[config.mk]
export PLATFORM = asap7
export DESIGN_NAME = sw_debounce
export DESIGN_NICKNAME = d
export VERILOG_FILES = /design/src/rtl/x2821_pkg.sv /design/src/rtl/sync_ff.sv /design/src/rtl/sw_debounce.sv
export SDC_FILE = /design/constraint.sdc
export NUM_CORES = 1
export LEC_CHECK = 0
export BUFFER_PORTS_ARGS = -buffer_cell BUFx3_ASAP7_75t_R
export CORE_AREA = 1 1 5.1 5.3
export CORNER = BC
export DETAILED_ROUTE_END_ITERATION = 10
export DIE_AREA = 0 0 6.1 6.3
export HOLD_SLACK_MARGIN = 6.0
export SETUP_SLACK_MARGIN = 5.0
export SLEW_MARGIN = 5
export SYNTH_ARGS = -nofsm -noshare
export SYNTH_HDL_FRONTEND = slang
export SYNTH_SLANG_ARGS = --single-unit
[constraint.sdc]
# times in ps, capacitances in fF
create_clock -name i_clk -period 178 [get_ports i_clk]
set_clock_uncertainty 20 [all_clocks]
set_input_delay 8.9 -clock i_clk [delete_from_list [all_inputs] [get_ports i_clk]]
set_output_delay 8.9 -clock i_clk [all_outputs]
set_load 2 [all_outputs]
[src/rtl/x2821_pkg.sv]
// Shared defaults and qualifier state encoding for the input-conditioning blocks.
package x2821_pkg;

    localparam int DEBOUNCE_STABLE_DEF = 16;
    localparam int SYNC_STAGES_DEF     = 2;

    typedef enum logic {
        IDLE = 1'b0,
        QUAL = 1'b1
    } dbs_state_t;

endpackage

[src/rtl/sync_ff.sv]
// N-flop level synchronizer with asynchronous active-low reset to RST_VAL.
module sync_ff #(
    parameter int   N       = 2,
    parameter logic RST_VAL = 1'b0
) (
    input  logic clk_i,
    input  logic rst_ni,
    input  logic d_i,
    output logic q_o
);

    logic [N-1:0] chain_q;

    always_ff @(posedge clk_i or negedge rst_ni) begin
        if (!rst_ni) begin
            chain_q <= {N{RST_VAL}};
        end else begin
            chain_q <= {chain_q[N-2:0], d_i};
        end
    end

    assign q_o = chain_q[N-1];

endmodule

[src/rtl/sw_debounce.sv]
// Switch/line debouncer: synchronizer, tick-qualified stability counter, edge strobes.
// Optional bounce counter enabled with `define SWDB_BOUNCE_CNT_EN.
module sw_debounce
    import x2821_pkg::*;
#(
    parameter int   SYNC_STAGES = SYNC_STAGES_DEF,
    parameter int   STABLE      = DEBOUNCE_STABLE_DEF,
    parameter logic INIT        = 1'b0,
    parameter int   BCNT_W      = 8
) (
    input  logic              i_clk,
    input  logic              i_reset_n,
    input  logic              i_raw,
    input  logic              i_tick,
`ifdef SWDB_BOUNCE_CNT_EN
    input  logic              i_bounce_clr,
    output logic [BCNT_W-1:0] o_bounces,
`endif
    output logic              o_level,
    output logic              o_rise,
    output logic              o_fall
);

    localparam int             CW   = $clog2(STABLE + 1);
    localparam logic [CW-1:0]  LAST = CW'(STABLE - 1);

    generate
        if (SYNC_STAGES < 2 || STABLE < 1 || BCNT_W < 1) begin : g_bad_param
            $error("sw_debounce: illegal parameters (SYNC_STAGES >= 2, STABLE >= 1 required)");
        end
    endgenerate

    logic          s;
    logic          differ;
    dbs_state_t    state_q;
    logic [CW-1:0] cnt_q;
    logic          level_q;
    logic          rise_q;
    logic          fall_q;

    sync_ff #(
        .N       (SYNC_STAGES),
        .RST_VAL (INIT)
    ) u_sync (
        .clk_i  (i_clk),
        .rst_ni (i_reset_n),
        .d_i    (i_raw),
        .q_o    (s)
    );

    assign differ = (s != level_q);

    // A QUAL abort happens on any edge where the synchronized input falls back to the held level.
    always_ff @(posedge i_clk or negedge i_reset_n) begin
        if (!i_reset_n) begin
            state_q <= IDLE;
            cnt_q   <= '0;
            level_q <= INIT;
            rise_q  <= 1'b0;
            fall_q  <= 1'b0;
        end else begin
            rise_q <= 1'b0;
            fall_q <= 1'b0;
            case (state_q)
                IDLE: begin
                    if (differ) begin
                        if (STABLE == 1 && i_tick) begin
                            level_q <= s;
                            rise_q  <= s;
                            fall_q  <= ~s;
                        end else begin
                            state_q <= QUAL;
                            cnt_q   <= i_tick ? CW'(1) : '0;
                        end
                    end else begin
                        cnt_q <= '0;
                    end
                end
                QUAL: begin
                    if (!differ) begin
                        state_q <= IDLE;
                        cnt_q   <= '0;
                    end else if (i_tick) begin
                        if (cnt_q == LAST) begin
                            level_q <= s;
                            rise_q  <= s;
                            fall_q  <= ~s;
                            state_q <= IDLE;
                            cnt_q   <= '0;
                        end else begin
                            cnt_q <= cnt_q + CW'(1);
                        end
                    end
                end
                default: begin
                    state_q <= IDLE;
                    cnt_q   <= '0;
                end
            endcase
        end
    end

`ifdef SWDB_BOUNCE_CNT_EN
    logic              abort;
    logic [BCNT_W-1:0] bcnt_q;

    assign abort = (state_q == QUAL) && !differ;

    always_ff @(posedge i_clk or negedge i_reset_n) begin
        if (!i_reset_n) begin
            bcnt_q <= '0;
        end else if (i_bounce_clr) begin
            bcnt_q <= '0;
        end else if (abort && (bcnt_q != {BCNT_W{1'b1}})) begin
            bcnt_q <= bcnt_q + BCNT_W'(1);
        end
    end

    assign o_bounces = bcnt_q;
`endif

    assign o_level = level_q;
    assign o_rise  = rise_q;
    assign o_fall  = fall_q;

endmodule

[asap7_excerpts/config.mk]
# From asap7/config.mk (excerpt)
# A value set with ?= is a default, which the design's own settings replace.
export DONT_USE_CELLS          = *x1p*_ASAP7* *xp*_ASAP7*
export DONT_USE_CELLS          += SDF* ICG*
export IO_PLACER_H             ?= M4
export IO_PLACER_V             ?= M5
export MIN_ROUTING_LAYER       ?= M2
export MIN_CLK_ROUTING_LAYER   ?= M4
export MAX_ROUTING_LAYER       ?= M7
[asap7_excerpts/tech.lef]
# From asap7/lef/asap7_tech_1x_201209.lef (excerpt)
LAYER M2
  TYPE ROUTING ;
  DIRECTION HORIZONTAL ;
  WIDTH 0.018 ;
  PITCH 0.045 0.036 ;
END M2
LAYER M3
  TYPE ROUTING ;
  DIRECTION VERTICAL ;
  PITCH 0.036 ;
  WIDTH 0.018 ;
END M3
LAYER M4
  TYPE ROUTING ;
  DIRECTION HORIZONTAL ;
  PITCH 0.048 ;
  WIDTH 0.024 ;
END M4
LAYER M5
  TYPE ROUTING ;
  DIRECTION VERTICAL ;
  PITCH 0.048 ;
  WIDTH 0.024 ;
END M5
LAYER M6
  TYPE ROUTING ;
  DIRECTION HORIZONTAL ;
  PITCH 0.064 ;
  WIDTH 0.032 ;
END M6
LAYER M7
  TYPE ROUTING ;
  DIRECTION VERTICAL ;
  PITCH 0.064 ;
  WIDTH 0.032 ;
  TYPE ROUTING ;
  DIRECTION VERTICAL ;
END M7
# From asap7/lef/asap7sc7p5t_28_R_1x_220121a.lef (excerpt)
SITE asap7sc7p5t
  CLASS CORE ;
  SIZE 0.054 BY 0.270 ;
END asap7sc7p5t
[asap7_excerpts/setRC.tcl]
# From asap7/setRC.tcl (excerpt)
# Resistance in kohm and capacitance in fF, per um of wire. Final timing uses extracted values instead.
set_layer_rc -layer M2 -resistance 4.62311E-02 -capacitance 1.84542E-01
set_layer_rc -layer M3 -resistance 3.63251E-02 -capacitance 1.53955E-01
set_layer_rc -layer M4 -resistance 2.03083E-02 -capacitance 1.89434E-01
set_layer_rc -layer M5 -resistance 1.93005E-02 -capacitance 1.71593E-01
set_layer_rc -layer M6 -resistance 1.18619E-02 -capacitance 1.76146E-01
set_layer_rc -layer M7 -resistance 1.25311E-02 -capacitance 1.47030E-01
set_wire_rc -signal -resistance 3.23151E-02 -capacitance 1.73323E-01
set_wire_rc -clock -resistance 5.13971E-02 -capacitance 1.44549E-01
[asap7_excerpts/cells.lib]
/* An excerpt, not the whole library; the values are those that the flow read. It holds, for a
   selection of cell families, the type with the most total area after synthesis of run 1. Some
   cells of the worst setup path after synthesis of run 1 are included. Some of that path's arcs
   have their delay table, with only the index points near the path's slews and loads. The other
   tables are samples, cut to their first index points. All files have the units and conditions of
   the first. Everything else is left out. */
/* asap7/lib/NLDM/asap7sc7p5t_INVBUF_RVT_FF_nldm_220122.lib.gz */
library (asap7sc7p5t_INVBUF_RVT_FF_nldm_211120) {
  delay_model : table_lookup;
  capacitive_load_unit (1,ff);
  leakage_power_unit : "1pW";
  time_unit : "1ps";
  voltage_unit : "1V";
  input_threshold_pct_fall : 50;
  input_threshold_pct_rise : 50;
  nom_temperature : 0;
  nom_voltage : 0.77;
  output_threshold_pct_fall : 50;
  output_threshold_pct_rise : 50;
  slew_lower_threshold_pct_fall : 10;
  slew_lower_threshold_pct_rise : 10;
  slew_upper_threshold_pct_fall : 90;
  slew_upper_threshold_pct_rise : 90;
  operating_conditions (PVT_0P77V_0C) {
    process : 1;
    temperature : 0;
    voltage : 0.77;
  }
  power_lut_template (power_template_7x7_x1) {
    variable_1 : input_transition_time;
    variable_2 : total_output_net_capacitance;
  }
  cell (INVx1_ASAP7_75t_R) {
    area : 0.04374;
    leakage_power () {
      value : 32.6162;
    }
    pin (Y) {
      direction : output;
      function : "!A";
      max_capacitance : 46.08;
      internal_power () {
        related_pin : "A";
        rise_power (power_template_7x7_x1) {
          index_1 ("5, 10, 20");
          index_2 ("0.72, 1.44");
          values ( \
            "0.156114, 0.160783", \
            "0.150311, 0.153121", \
            "0.152338, 0.153436" \
          );
        }
      }
    }
    pin (A) {
      direction : input;
      capacitance : 0.683716;
    }
  }
}
/* asap7/lib/NLDM/asap7sc7p5t_SIMPLE_RVT_FF_nldm_211120.lib.gz */
library (asap7sc7p5t_SIMPLE_RVT_FF_nldm_250407) {
  lu_table_template (delay_template_7x7) {
    variable_1 : input_net_transition;
    variable_2 : total_output_net_capacitance;
  }
  cell (AND3x2_ASAP7_75t_R) {
    area : 0.10206;
    pin (Y) {
      direction : output;
      function : "(A * B * C)";
      max_capacitance : 92.16;
      timing () {
        related_pin : "C";
        timing_sense : positive_unate;
        timing_type : combinational;
        cell_rise (delay_template_7x7) {
          index_1 ("10, 20");
          index_2 ("1.44, 2.88");
          values ( \
            "21.5565, 24.4839", \
            "22.8341, 25.763" \
          );
        }
      }
    }
    pin (A) {
      direction : input;
      capacitance : 0.654126;
    }
    pin (B) {
      direction : input;
      capacitance : 0.612335;
    }
    pin (C) {
      direction : input;
      capacitance : 0.645518;
    }
  }
  cell (NAND2x1_ASAP7_75t_R) {
    area : 0.08748;
    cell_leakage_power : 73.0228;
    leakage_power () {
      value : 73.0228;
    }
    pin (Y) {
      direction : output;
      function : "(!A) + (!B)";
      max_capacitance : 46.08;
    }
    pin (A) {
      direction : input;
      capacitance : 1.07898;
    }
    pin (B) {
      direction : input;
      capacitance : 1.08055;
    }
  }
  cell (NOR2x2_ASAP7_75t_R) {
    area : 0.1458;
    pin (Y) {
      direction : output;
      function : "(!A * !B)";
      max_capacitance : 92.16;
      timing () {
        related_pin : "B";
        timing_sense : negative_unate;
        timing_type : combinational;
        cell_rise (delay_template_7x7) {
          index_1 ("20, 40");
          index_2 ("2.88, 5.76");
          values ( \
            "12.0381, 16.54", \
            "15.2468, 21.14" \
          );
        }
      }
    }
    pin (A) {
      direction : input;
      capacitance : 2.10831;
    }
    pin (B) {
      direction : input;
      capacitance : 2.22658;
    }
  }
  cell (OR5x1_ASAP7_75t_R) {
    area : 0.11664;
    pin (Y) {
      direction : output;
      function : "(A) + (B) + (C) + (D) + (E)";
      max_capacitance : 46.08;
      timing () {
        related_pin : "B";
        timing_sense : positive_unate;
        timing_type : combinational;
        cell_fall (delay_template_7x7) {
          index_1 ("20, 40");
          index_2 ("2.88, 5.76");
          values ( \
            "38.9584, 47.469", \
            "43.0967, 51.6327" \
          );
        }
      }
    }
    pin (A) {
      direction : input;
      capacitance : 0.56734;
    }
    pin (B) {
      direction : input;
      capacitance : 0.522478;
    }
    pin (C) {
      direction : input;
      capacitance : 0.520474;
    }
    pin (D) {
      direction : input;
      capacitance : 0.52088;
    }
    pin (E) {
      direction : input;
      capacitance : 0.561649;
    }
  }
}
/* asap7/lib/NLDM/asap7sc7p5t_SEQ_RVT_FF_nldm_220123.lib */
library (asap7sc7p5t_SEQ_RVT_FF_nldm_220123) {
  lu_table_template (delay_template_7x7) {
    variable_1 : input_net_transition;
    variable_2 : total_output_net_capacitance;
  }
  power_lut_template (passive_power_template_7x1) {
    variable_1 : input_transition_time;
  }
  cell (DFFASRHQNx1_ASAP7_75t_R) {
    area : 0.37908;
    leakage_power () {
      value : 190.671;
    }
    pin (QN) {
      direction : output;
      function : "IQN";
      max_capacitance : 46.08;
      timing () {
        related_pin : "CLK";
        timing_sense : non_unate;
        timing_type : rising_edge;
        cell_fall (delay_template_7x7) {
          index_1 ("5, 10");
          index_2 ("2.88, 5.76, 11.52");
          values ( \
            "46.7566, 56.3899, 71.9257", \
            "48.2945, 57.9249, 73.4601" \
          );
        }
      }
    }
    pin (CLK) {
      direction : input;
      capacitance : 0.503152;
      internal_power () {
        when : "(!D * !RESETN * !SETN * !QN)";
        rise_power (passive_power_template_7x1) {
          index_1 ("5, 10");
          values ( \
            "0.3345, 0.32966" \
          );
        }
      }
    }
    pin (D) {
      direction : input;
      capacitance : 0.623429;
    }
    pin (RESETN) {
      direction : input;
      capacitance : 0.802909;
    }
    pin (SETN) {
      direction : input;
      capacitance : 1.16446;
    }
    ff (IQN,IQNN) {
      clear : "!SETN";
      clocked_on : "CLK";
      next_state : "!D";
      preset : "!RESETN";
    }
  }
}
Yosys cells after proc, flatten, opt, wreduce, memory -nomap -nowiden --
Cells that the tools add are included.
Word-level totals: register bits 11, input port bits 4, output and inout bits 3, logic and storage cells 32
Operators by class: $add $sub $neg 1, equality and inequality tests 3, multiplexer cells 19, bitwise operators 2, reductions and logical operators 1
Operators by type and width (count):
- $mux 5 | 3
- $mux 1 | 14
- $pmux 5 s2 | 1
- $add 5x1->5 const B | 1
- $eq 5x4->1 const B | 1
- $reduce_and 4->1 | 1
- $ne 3x3->1 const B | 1
- $not 1->1 | 2
- $pmux 1 s2 | 1
- $ne 1x1->1 | 1

Depth between registers and ports, before layout --
Gate-level depths: netlist of run 1.
depth after elaboration 5, depth in mapped cells 4, mapped depth without buffers 4

Modules after synthesis --
Synthesis of run 1 repeated with hierarchy kept, for this count alone.
Second synthesis, totals: cell total of the unflattened synthesis 44, area, all modules 7.450 µm²
Modules (own cells, without submodules):
- sw_debounce | times used 1, cells each 39, area each 6.503 µm², sequential area each 3.412 µm²
- sync_ff | times used 1, cells each 5, area each 0.948 µm², sequential area each 0.758 µm²

Worst setup path after synthesis of run 1 --
No wires, ideal clock.
path type register -> register, start reg cnt_q[0], end reg rise_q (netlist: o_rise), library setup time 14.8 ps, arrival time 129.1 ps, slack 14.1 ps, stages on the path, launching flop included 4, path buffers 0, cells stage by stage DFFASRHQNx1 > OR5x1 > NOR2x2 > AND3x2
On the way: cells in the longest elaborated chain, start to end 5
Ends and longest elaborated chain:
- from (decl) | line sw_debounce.sv:36 | logic [CW-1:0] cnt_q;
- from (signal assigned) | line sw_debounce.sv:73 | cnt_q <= i_tick ? CW'(1) : '0;
- from (signal assigned) | line sw_debounce.sv:91 | cnt_q <= cnt_q + CW'(1);
- $eq 5x4->1 | line sw_debounce.sv:84 | if (cnt_q == LAST) begin
- $mux 1 | line sw_debounce.sv:84
- $mux 1 | line sw_debounce.sv:83 | end else if (i_tick) begin
- $mux 1 | line sw_debounce.sv:80 | if (!differ) begin
- $mux 1 | line sw_debounce.sv:64 | case (state_q)
- to (signal assigned) | line sw_debounce.sv:69 | rise_q <= s;
- to (signal assigned) | line sw_debounce.sv:86 | rise_q <= s;
- to (decl) | line sw_debounce.sv:38 | logic rise_q;
No other way between the ends. A chain may end at the register's enable or synchronous reset.

Worst setup path after layout of run 1 --
start reg cnt_q[1], end reg fall_q (netlist: o_fall)
On the way: cells in the longest elaborated chain, start to end 5
Ends and longest elaborated chain:
- $eq 5x4->1 | line sw_debounce.sv:84
- $mux 1 | line sw_debounce.sv:84
- $mux 1 | line sw_debounce.sv:83
- $mux 1 | line sw_debounce.sv:80
- $mux 1 | line sw_debounce.sv:64
- to (signal assigned) | line sw_debounce.sv:70 | fall_q <= ~s;
- to (signal assigned) | line sw_debounce.sv:87 | fall_q <= ~s;
- to (decl) | line sw_debounce.sv:39 | logic fall_q;
No other way between the ends.

Use of the excerpt's cells after synthesis of run 1 --
Instances and area:
- DFFASRHQNx1 | count 11, area of all instances 4.170 µm²
- INVx1 | count 6, area of all instances 0.262 µm²
- NAND2x1 | count 3, area of all instances 0.262 µm²
- AND3x2 | count 2, area of all instances 0.204 µm²
- NOR2x2 | count 1, area of all instances 0.146 µm²
- OR5x1 | count 1, area of all instances 0.117 µm²
- types not in the excerpt (10) | count 17, area of all instances 1.633 µm²
- all cells | count 41, area of all instances 6.794 µm²

Slew, load and delay along the worst setup path after synthesis of run 1 --
No wires, ideal clock.
Launch: path type register -> register, launch clock arrival 0.0 ps
Arc by arc:
- DFFASRHQNx1 | timing arc CLK->QN, edges rise->fall, input transition 0.0 ps, fanout 5, load capacitance 4.28 fF, cell delay 49.9 ps
- OR5x1 | timing arc B->Y, edges fall->fall, input transition 33.5 ps, fanout 3, load capacitance 3.91 fF, cell delay 44.8 ps
- NOR2x2 | timing arc B->Y, edges fall->rise, input transition 27.8 ps, fanout 4, load capacitance 3.04 fF, cell delay 13.6 ps
- AND3x2 | timing arc C->Y, edges rise->rise, input transition 17.5 ps, fanout 1, load capacitance 0.62 fF, cell delay 20.9 ps
At the end point: arrival time 129.1 ps, required time 143.2 ps, slack 14.1 ps

==> impl_metrics.tcl, run 1 <==
set metrics [dict create \
    async_reset_ff_frac 1.00 \
    post-cts-setup-buffer-count 0 \
    root_buffer "BUFx2" \
    yosys-top-cells-count "11 x DFFASRHQNx1, 6 x INVx1, 3 x NAND2x1, 3 x NOR2x1, 3 x OR3x1" \
    finalSetupViolCount 0 \
    final_util 0.612 \
    drtIter0Drc 7 \
    finalHoldViolations 0 \
    yosysMostFrequentCell "DFFASRHQNx1" \
    hold_class "input port to flip-flop" \
    grt_util_all_layers 0.0408 \
    grt-ovfl-total 0 \
    holdWs_ps 9.80 \
    fillers 91 \
    rows 15 \
    dp_hpwl_um 74.5 \
    wirelength_um 109 \
    ys_ff_latch 11 \
    m2_length_um 34 \
    clk_pin_slew_worst_paths_ps 15 \
    netlist_area_um2 6.79 \
    grt_pass1_wl_um 189 \
    required_ps 174 \
    cts_sinks 11 \
    critPathBufInv 0 \
    arrival_ps 161 \
    slew_headroom 0.889 \
    critPathMaxStageDelay_ps 49 \
    grt_max_degree 12 \
    drt-pass1-iter-count 2 \
    slew_violations 0 \
    combPwrFrac 0.187 \
    start_util 0.414 \
    r2r_cells 3 \
    drv_cap 0 \
    post-route-drc-count 0 \
    ys_top_cells_by_area "DFFASRHQNx1 61%, INVx1 3.9%, NAND2x1 3.9%" \
    intPower_w 0.000107 \
    die_w_um 6.10 \
    r2r_slack_ps 12 \
    cp_num_cells 3 \
    cts_buffers 3 \
    fmax_mhz 6030 \
    outcome "finished clean" \
    clock_latency_ps 29 \
    cts_resized 0 \
    cellPowerDensity_nw_per_um2 15600 \
    fin_crit_sh 0.932 \
    first_global_vias 479 \
    core_um2 16.4 \
    r2r-start "cnt_q[1]$_DFFE_PN0P_" \
    area_growth_syn_to_layout_pct 47.6 \
    cp-start-kind "flip-flop" \
    switching_share 0.314 \
    viasPerCell 4.58 \
    fin_nets 81 \
    fin_ws_ps 12.2 \
    worstSetupPathType "flip-flop to flip-flop" \
    ioPinCount 7 \
    tritoncts "done" \
    wl_per_cell_um 1.03 \
    crit_slowest_cell "DFFASRHQNx1" \
    r2r_end "o_fall$_DFF_PN0_" \
    synth_cells 41 \
    crit_end "o_fall$_DFF_PN0_" \
    vias 485 \
    cellLeakagePower_nw 4.07 \
    route.m3.wl_um 59 \
    p_clk_frac 0.384 \
    ant_nets 0 \
    diodes 0 \
    synth_top_cell_area_share 0.614 \
    ys_warn_count 1 \
    crit_family "simple AND/OR/NAND/NOR gates" \
    switchingPower_w 0.0000491 \
    path_cells "OR5x1 -> NOR2x2 -> AND3x2" \
    seq_area_frac_synth 0.614 \
    min_from "i_tick" \
    end_kind "flip-flop" \
    htreeDepth 1 \
    die_y_um 6.30 \
    multi_input_area_um2 2.25 \
    cp_max_fo 4 \
    gp_congestion 0.458 \
    period_minus_slack_ps 166 \
    crit_start "cnt_q[1]$_DFFE_PN0P_" \
    drive_above_1_share 0.421 \
    worst_slew_pin_slew_ps 35.5 \
    syn_area_per_cell_um2 0.166 \
    max-vdd-ir-drop_uv 3770 \
    dr_wl_m4_um 8 \
    cts_hold_buf 14 \
    synth_cell_type_count 16 \
    seq_area_um2 4.17 \
    io_buffers 6 \
    synth_top_cell_by_area "DFFASRHQNx1" \
    route.top_layer_used "M5" \
    rsz0062_at_grt "no" \
    die-area_um2 38.4 \
    place_ws_ps 15.9 \
    cts_buffer_depth 2 \
    synth_ff_type "DFFASRHQNx1" \
    sequentialPowerShare 0.429 \
    finalSetupTns_ps 0 \
]
layout make-up:
cell class                      instances  share of cell area
Clock buffer                            4              0.0291
Sequential cell                        11               0.416
Multi-Input combinational cell         22               0.224
Tie cell                               11              0.0480
Inverter                                7              0.0334
Tap cell                               30              0.0872
Timing Repair Buffer                   21               0.163
worst min-delay path by stage:
stage	end	cells after the start
CTS	cnt_q[1]$_DFFE_PN0P_	6
floorplan	cnt_q[0]$_DFFE_PN0P_	0
detailed placement	u_sync.chain_q[0]$_DFF_PN0_	1
global placement	u_sync.chain_q[0]$_DFF_PN0_	1
finish	cnt_q[1]$_DFFE_PN0P_	6
global route	cnt_q[1]$_DFFE_PN0P_	6
kinds of logic (layout without fill, tap and decap cells):
| family | Yosys count | in the layout | synth area share |
|---|---|---|---|
| simple gates | 16 | 16 | 0.223 |
| flops | 11 | 11 | 0.614 |
| other cells | 1 | 11 | 0.00644 |
| compound gates | 5 | 5 | 0.0837 |
| xor+xnor | 1 | 1 | 0.0236 |
| buf+inv | 7 | 32 | 0.0494 |
flip-flops by register name (all words and copies together), names as in the netlist:
| signal | count |
|---|---|
| o_fall | 1 |
| o_level | 1 |
| state_q | 1 |
| u_sync.chain_q | 2 |
| o_rise | 1 |
| cnt_q | 5 |
placed cells by master, fill, tap and decap left out:
| master | n |
|---|---|
| AOI21x1 | 2 |
| OA21x2 | 1 |
| OR5x1 | 1 |
| BUFx3 | 7 |
| NAND2x1 | 3 |
| OR2x2 | 1 |
| DFFASRHQNx1 | 11 |
| INVx3 | 1 |
| BUFx2 | 18 |
| INVx1 | 6 |
| NOR2x1 | 3 |
| AND3x1 | 2 |
| XNOR2x2 | 1 |
| OAI21x1 | 2 |
| AND3x2 | 2 |
| NOR2x2 | 1 |
| OR3x1 | 3 |
| TIEHIx1 | 11 |
power groups by stage:
stage | Combinational, W | Clock (W) | Sequential (W)
final | 0.0000293 | 0.0000600 | 0.0000671
after global routing | 0.0000307 | 0.0000635 | 0.0000673
after CTS | 0.0000290 | 0.0000610 | 0.0000671
after detailed placement | 0.0000216 | 0 | 0.0000686
after global placement | 0.0000216 | 0 | 0.0000686
after floorplan | 0.0000136 | 0 | 0.0000691
routing by layer:
layer,track usage,vias up
M1,-,188
M2,0.0651,269
M3,0.0854,18
M4,0.0218,10
M5,0.0272,0
M6,0,0
M7,0,-
stage by stage:
| stage | total power, W | cell area [µm²] | instances |
|---|---|---|---|
| after floorplan | 0.0000827 | 7.23 | 51 |
| after global placement | 0.0000902 | 8.72 | 88 |
| after detailed placement | 0.0000903 | 8.72 | 88 |
| after CTS | 0.000157 | 10.0 | 106 |
| after global routing | 0.000162 | 10.0 | 106 |
| final | 0.000156 | 10.0 | 106 |
worst reg2reg max path, stage delays in order, from the launching register on:
cell and delay (ps):
DFFASRHQNx1 49, OR5x1 47, NOR2x2 15, AND3x2 22
No activity file was read; power rests on OpenSTA's default activity.
==> run 2: changes to the inputs <==
--- a/config.mk
+++ b/config.mk
@@ -5,12 +5,16 @@
 export SDC_FILE = /design/constraint.sdc
 export NUM_CORES = 1
 export LEC_CHECK = 0
+export ABC_CLOCK_PERIOD_IN_PS = 178
 export BUFFER_PORTS_ARGS = -buffer_cell BUFx3_ASAP7_75t_R
+export CELL_PAD_IN_SITES_DETAIL_PLACEMENT = 0
+export CELL_PAD_IN_SITES_GLOBAL_PLACEMENT = 1
 export CORE_AREA = 1 1 5.1 5.3
 export CORNER = BC
 export DETAILED_ROUTE_END_ITERATION = 10
 export DIE_AREA = 0 0 6.1 6.3
 export HOLD_SLACK_MARGIN = 6.0
+export PLACE_DENSITY_LB_ADDON = 0.1
 export SETUP_SLACK_MARGIN = 5.0
 export SLEW_MARGIN = 5
 export SYNTH_ARGS = -nofsm -noshare
==> impl_metrics.tcl, run 2 (synthesized netlist as in run 1, its figures left out) <==
set metrics [dict create \
    outcome "finished clean" \
    post-route-drc-count 0 \
    fin_nets 81 \
    most-common-layout-cells "18 x BUFx2, 11 x DFFASRHQNx1, 11 x TIEHIx1, 7 x BUFx3, 6 x INVx1" \
    rows 15 \
    clock_latency_ps 29 \
    r2r_end "o_fall$_DFF_PN0_" \
    seq_area_um2 4.17 \
    period_minus_slack_ps 166 \
    r2r_cells 3 \
    viasPerCell 4.42 \
    io_buffers 6 \
    wirelength_um 106 \
    slew_violations 0 \
    wl_per_cell_um 1.00 \
    core_um2 16.4 \
    largest_register_ffs 5 \
    fmax_mhz 6040 \
    cp_max_fo 4 \
    placedCellCount 88 \
    cp-start-kind "flip-flop" \
    r2r_slack_ps 12 \
    r2r-start "cnt_q[1]$_DFFE_PN0P_" \
    first_global_vias 452 \
    cts_buffer_depth 2 \
    cts_buffers 3 \
    hold_class "input port to flip-flop" \
    grt-ovfl-total 0 \
    vias 469 \
    max-vdd-ir-drop_uv 4120 \
    slew_headroom 0.889 \
    end_kind "flip-flop" \
    root_buffer "BUFx2" \
    grt_util_all_layers 0.0384 \
    crit_end "o_fall$_DFF_PN0_" \
    ant_nets 0 \
    cellLeakagePower_nw 4.07 \
    grt_max_degree 12 \
    cts_sinks 11 \
    drv_cap 0 \
    final_common_cell "BUFx2" \
    grt_pass1_wl_um 177 \
    critPathMaxStageDelay_ps 49 \
    gp_congestion 0.506 \
    dp_hpwl_um 73.9 \
    start_util 0.414 \
    fillers 92 \
    instances_no_fill 106 \
    holdWs_ps 9.10 \
    top_register "cnt_q" \
    die_w_um 6.10 \
    die_y_um 6.30 \
    required_ps 174 \
    drive_above_1_share 0.421 \
    die-area_um2 38.4 \
    tritoncts "done" \
    finalHoldViolations 0 \
    rsz0062_at_grt "no" \
    finalSetupViolCount 0 \
    finalSetupTns_ps 0 \
    htreeDepth 1 \
    drt-pass1-iter-count 2 \
    fin_crit_sh 0.930 \
    worstSetupPathType "flip-flop to flip-flop" \
    clk_pin_slew_worst_paths_ps 15 \
    multi_input_area_um2 2.25 \
    top_regs "cnt_q: 5 flops, u_sync.chain_q: 2 flops" \
    ioPinCount 7 \
    area_growth_syn_to_layout_pct 47.6 \
    cellPowerDensity_nw_per_um2 15600 \
    path_cells "OR5x1 -> NOR2x2 -> AND3x2" \
    arrival_ps 162 \
    crit_slowest_cell "DFFASRHQNx1" \
    final_util 0.612 \
    diodes 0 \
    drtIter0Drc 2 \
    cts_resized 0 \
    crit_start "cnt_q[1]$_DFFE_PN0P_" \
    worst_slew_pin_slew_ps 35.4 \
]
run 2: critical path: cells and delay by family (launching register included):
kind / cells / cell delay, ps
AND/OR/NAND/NOR: 3 / 82
flip-flops: 1 / 49
run 2: layout make-up:
cell class | instances | share of cell area
clock buffers | 4 | 0.0291
inverters | 7 | 0.0334
multi-input cells | 22 | 0.224
flip-flops and latches | 11 | 0.416
well taps | 30 | 0.0872
tie cells | 11 | 0.0480
repair buffers | 21 | 0.163
run 2: timing repair:
item,in CTS,in global routing
endpoints found under the hold margin,16,0
hold buffers,14,0
setup buffers,0,0
run 2: report_power, final:
group	switching, W	leakage, nW	total (W)	internal (W)
logic	0.0000153	2.72	0.0000291	0.0000137
registers	0.00000326	1.17	0.0000670	0.0000638
clock network	0.0000311	0.174	0.0000609	0.0000298
run 2: metal layers:
metal	vias up	part of all wire	wire, µm	track usage
M1	188	-	-	-
M2	255	0.34	36	0.0762
M3	20	0.53	56	0.0692
M4	6	0.085	9	0.0206
M5	0	0.028	3	0.0250
M6	0	0	0	0
M7	-	0	0	0
run 2: metrics by stage:
| stage | power (W) | area, µm² | setup slack [ps] |
|---|---|---|---|
| 6_report | 0.000157 | 10.0 | 12.5 |
| 5_1_grt | 0.000162 | 10.0 | 7.65 |
| 4_1_cts | 0.000157 | 10.0 | 13.0 |
| 3_5_place_dp | 0.0000902 | 8.72 | 16.2 |
| 3_3_place_gp | 0.0000903 | 8.72 | 17.0 |
| 2_1_floorplan | 0.0000827 | 7.23 | 14.1 |
run 2: worst min-delay path by stage:
stage,startpoint,depth (start not counted),to
6_report,i_tick,6,cnt_q[1]$_DFFE_PN0P_
4_1_cts,i_tick,6,cnt_q[1]$_DFFE_PN0P_
5_1_grt,i_tick,6,cnt_q[1]$_DFFE_PN0P_
3_5_place_dp,i_raw,1,u_sync.chain_q[0]$_DFF_PN0_
3_3_place_gp,i_raw,1,u_sync.chain_q[0]$_DFF_PN0_
2_1_floorplan,i_reset_n,0,cnt_q[0]$_DFFE_PN0P_
==> run 3: changes to the inputs <==
--- a/config.mk
+++ b/config.mk
@@ -14,7 +14,9 @@
 export DETAILED_ROUTE_END_ITERATION = 10
 export DIE_AREA = 0 0 6.1 6.3
 export HOLD_SLACK_MARGIN = 6.0
+export MAX_ROUTING_LAYER = M5
 export PLACE_DENSITY_LB_ADDON = 0.1
+export REMOVE_ABC_BUFFERS = 1
 export SETUP_SLACK_MARGIN = 5.0
 export SLEW_MARGIN = 5
 export SYNTH_ARGS = -nofsm -noshare
==> impl_metrics.tcl, run 3 (synthesized netlist as in run 1, its figures left out) <==
set metrics [dict create \
    outcome "finished clean" \
    arrival_ps 161 \
    r2r-start "cnt_q[1]$_DFFE_PN0P_" \
    end_kind "flip-flop" \
    cts_resized 0 \
    place_ws_ps 16.0 \
    holdWs_ps 9.47 \
    largest_register_ffs 5 \
    diodes 0 \
    wl_per_cell_um 1.00 \
    clk_pin_slew_worst_paths_ps 15 \
    top_regs "cnt_q: 5 flops, u_sync.chain_q: 2 flops" \
    grt_max_degree 12 \
    fin_ws_ps 13.0 \
    io_buffers 6 \
    die-area_um2 38.4 \
    ioPinCount 7 \
    grt_pass1_wl_um 182 \
    first_global_vias 452 \
    htreeDepth 1 \
    cts_sinks 11 \
    cellPowerDensity_nw_per_um2 15600 \
    fin_crit_sh 0.927 \
    viasPerCell 4.62 \
    max-vdd-ir-drop_uv 3610 \
    worstHoldEndpoint "cnt_q[1]$_DFFE_PN0P_" \
    rows 15 \
    worst_slew_pin_slew_ps 35.1 \
    root_buffer "BUFx2" \
    cts_buffers 3 \
    finalSetupViolCount 0 \
    core_um2 16.4 \
    fmax_mhz 6060 \
    wirelength_um 106 \
    drtIter0Drc 6 \
    most-common-layout-cells "18 x BUFx2, 11 x DFFASRHQNx1, 11 x TIEHIx1, 7 x BUFx3, 6 x INVx1" \
    cp-start-kind "flip-flop" \
    final_common_cell "BUFx2" \
    fin_nets 81 \
    fillers 96 \
    worstSetupPathType "flip-flop to flip-flop" \
    top_register "cnt_q" \
    vias 490 \
    finalHoldViolations 0 \
    cts_buffer_depth 2 \
    min_from "i_tick" \
    post-route-drc-count 0 \
    slew_violations 0 \
    tritoncts "done" \
    r2r_cells 3 \
    cp_max_fo 4 \
    dp_hpwl_um 73.5 \
    final_util 0.612 \
    r2r_slack_ps 13 \
    die_y_um 6.30 \
    start_util 0.414 \
    gp_congestion 0.525 \
    drt-pass1-iter-count 2 \
    clock_latency_ps 30 \
    grt_util_all_layers 0.0513 \
    slew_headroom 0.890 \
    min_path_cells 6 \
    drive_above_1_share 0.421 \
    grt-ovfl-total 0 \
    die_w_um 6.10 \
    area_growth_syn_to_layout_pct 47.6 \
    dr_wl_m4_um 9 \
    cellLeakagePower_nw 4.07 \
    ant_nets 0 \
    hold_class "input port to flip-flop" \
    required_ps 174 \
    finalSetupTns_ps 0 \
    route.m3.wl_um 56 \
    m2_length_um 36 \
    rsz0062_at_grt "no" \
    drv_cap 0 \
    r2r_end "o_fall$_DFF_PN0_" \
    period_minus_slack_ps 165 \
    post-cts-setup-buffer-count 0 \
]
run 3: cell counts in the layout (fill, tap and decap cells not counted):
No cell type changed its count.
run 3: worst max-delay path by stage:
stage / start / end / slack [ps]
after CTS: cnt_q[2]$_DFFE_PN0P_ / o_fall$_DFF_PN0_ / 13
after detailed placement: cnt_q[1]$_DFFE_PN0P_ / o_fall$_DFF_PN0_ / 16
after global routing: cnt_q[2]$_DFFE_PN0P_ / o_fall$_DFF_PN0_ / 7
after global placement: cnt_q[2]$_DFFE_PN0P_ / o_rise$_DFF_PN0_ / 17
final: cnt_q[1]$_DFFE_PN0P_ / o_fall$_DFF_PN0_ / 13
after floorplan: cnt_q[0]$_DFFE_PN0P_ / o_rise$_DFF_PN0_ / 14
run 3: metrics by stage:
step	power [W]	area [µm²]	instances
2_1_floorplan	0.0000827	7.23	51
3_3_place_gp	0.0000903	8.72	88
3_5_place_dp	0.0000903	8.72	88
4_1_cts	0.000158	10.0	106
5_1_grt	0.000162	10.0	106
6_report	0.000157	10.0	106
run 3: report_power, final:
group | total, W | switching [W] | internal [W]
Clock | 0.0000606 | 0.0000308 | 0.0000298
Sequential | 0.0000670 | 0.00000326 | 0.0000638
Combinational | 0.0000291 | 0.0000154 | 0.0000137
run 3: cell type report:
cell class | instances | area, µm² | area share
sequential | 11 | 4.17 | 0.416
timing repair buffer | 21 | 1.63 | 0.163
clock buffer | 4 | 0.292 | 0.0291
inverter | 7 | 0.335 | 0.0334
multi-input combinational | 22 | 2.25 | 0.224
tie | 11 | 0.481 | 0.0480
tap | 30 | 0.875 | 0.0872
run 3: layer usage:
| layer | vias to the layer above | global-route usage | part of all wire |
|---|---|---|---|
| M7 | - | - | 0 |
| M6 | 0 | - | 0 |
| M4 | 7 | 0.0206 | 0.085 |
| M2 | 274 | 0.0731 | 0.34 |
| M5 | 0 | 0.0239 | 0.038 |
| M1 | 188 | - | - |
| M3 | 21 | 0.0765 | 0.53 |
run 3: repair_timing:
item / CTS / global route
hold endpoints to repair: 16 / 0
hold buffers: 14 / 0
endpoints found under the setup margin: 0 / 0
run 3: critical path, cell delays in order, from the launching register on:
cell and delay (ps):
DFFASRHQNx1 49, OR5x1 47, NOR2x2 14, AND3x2 21
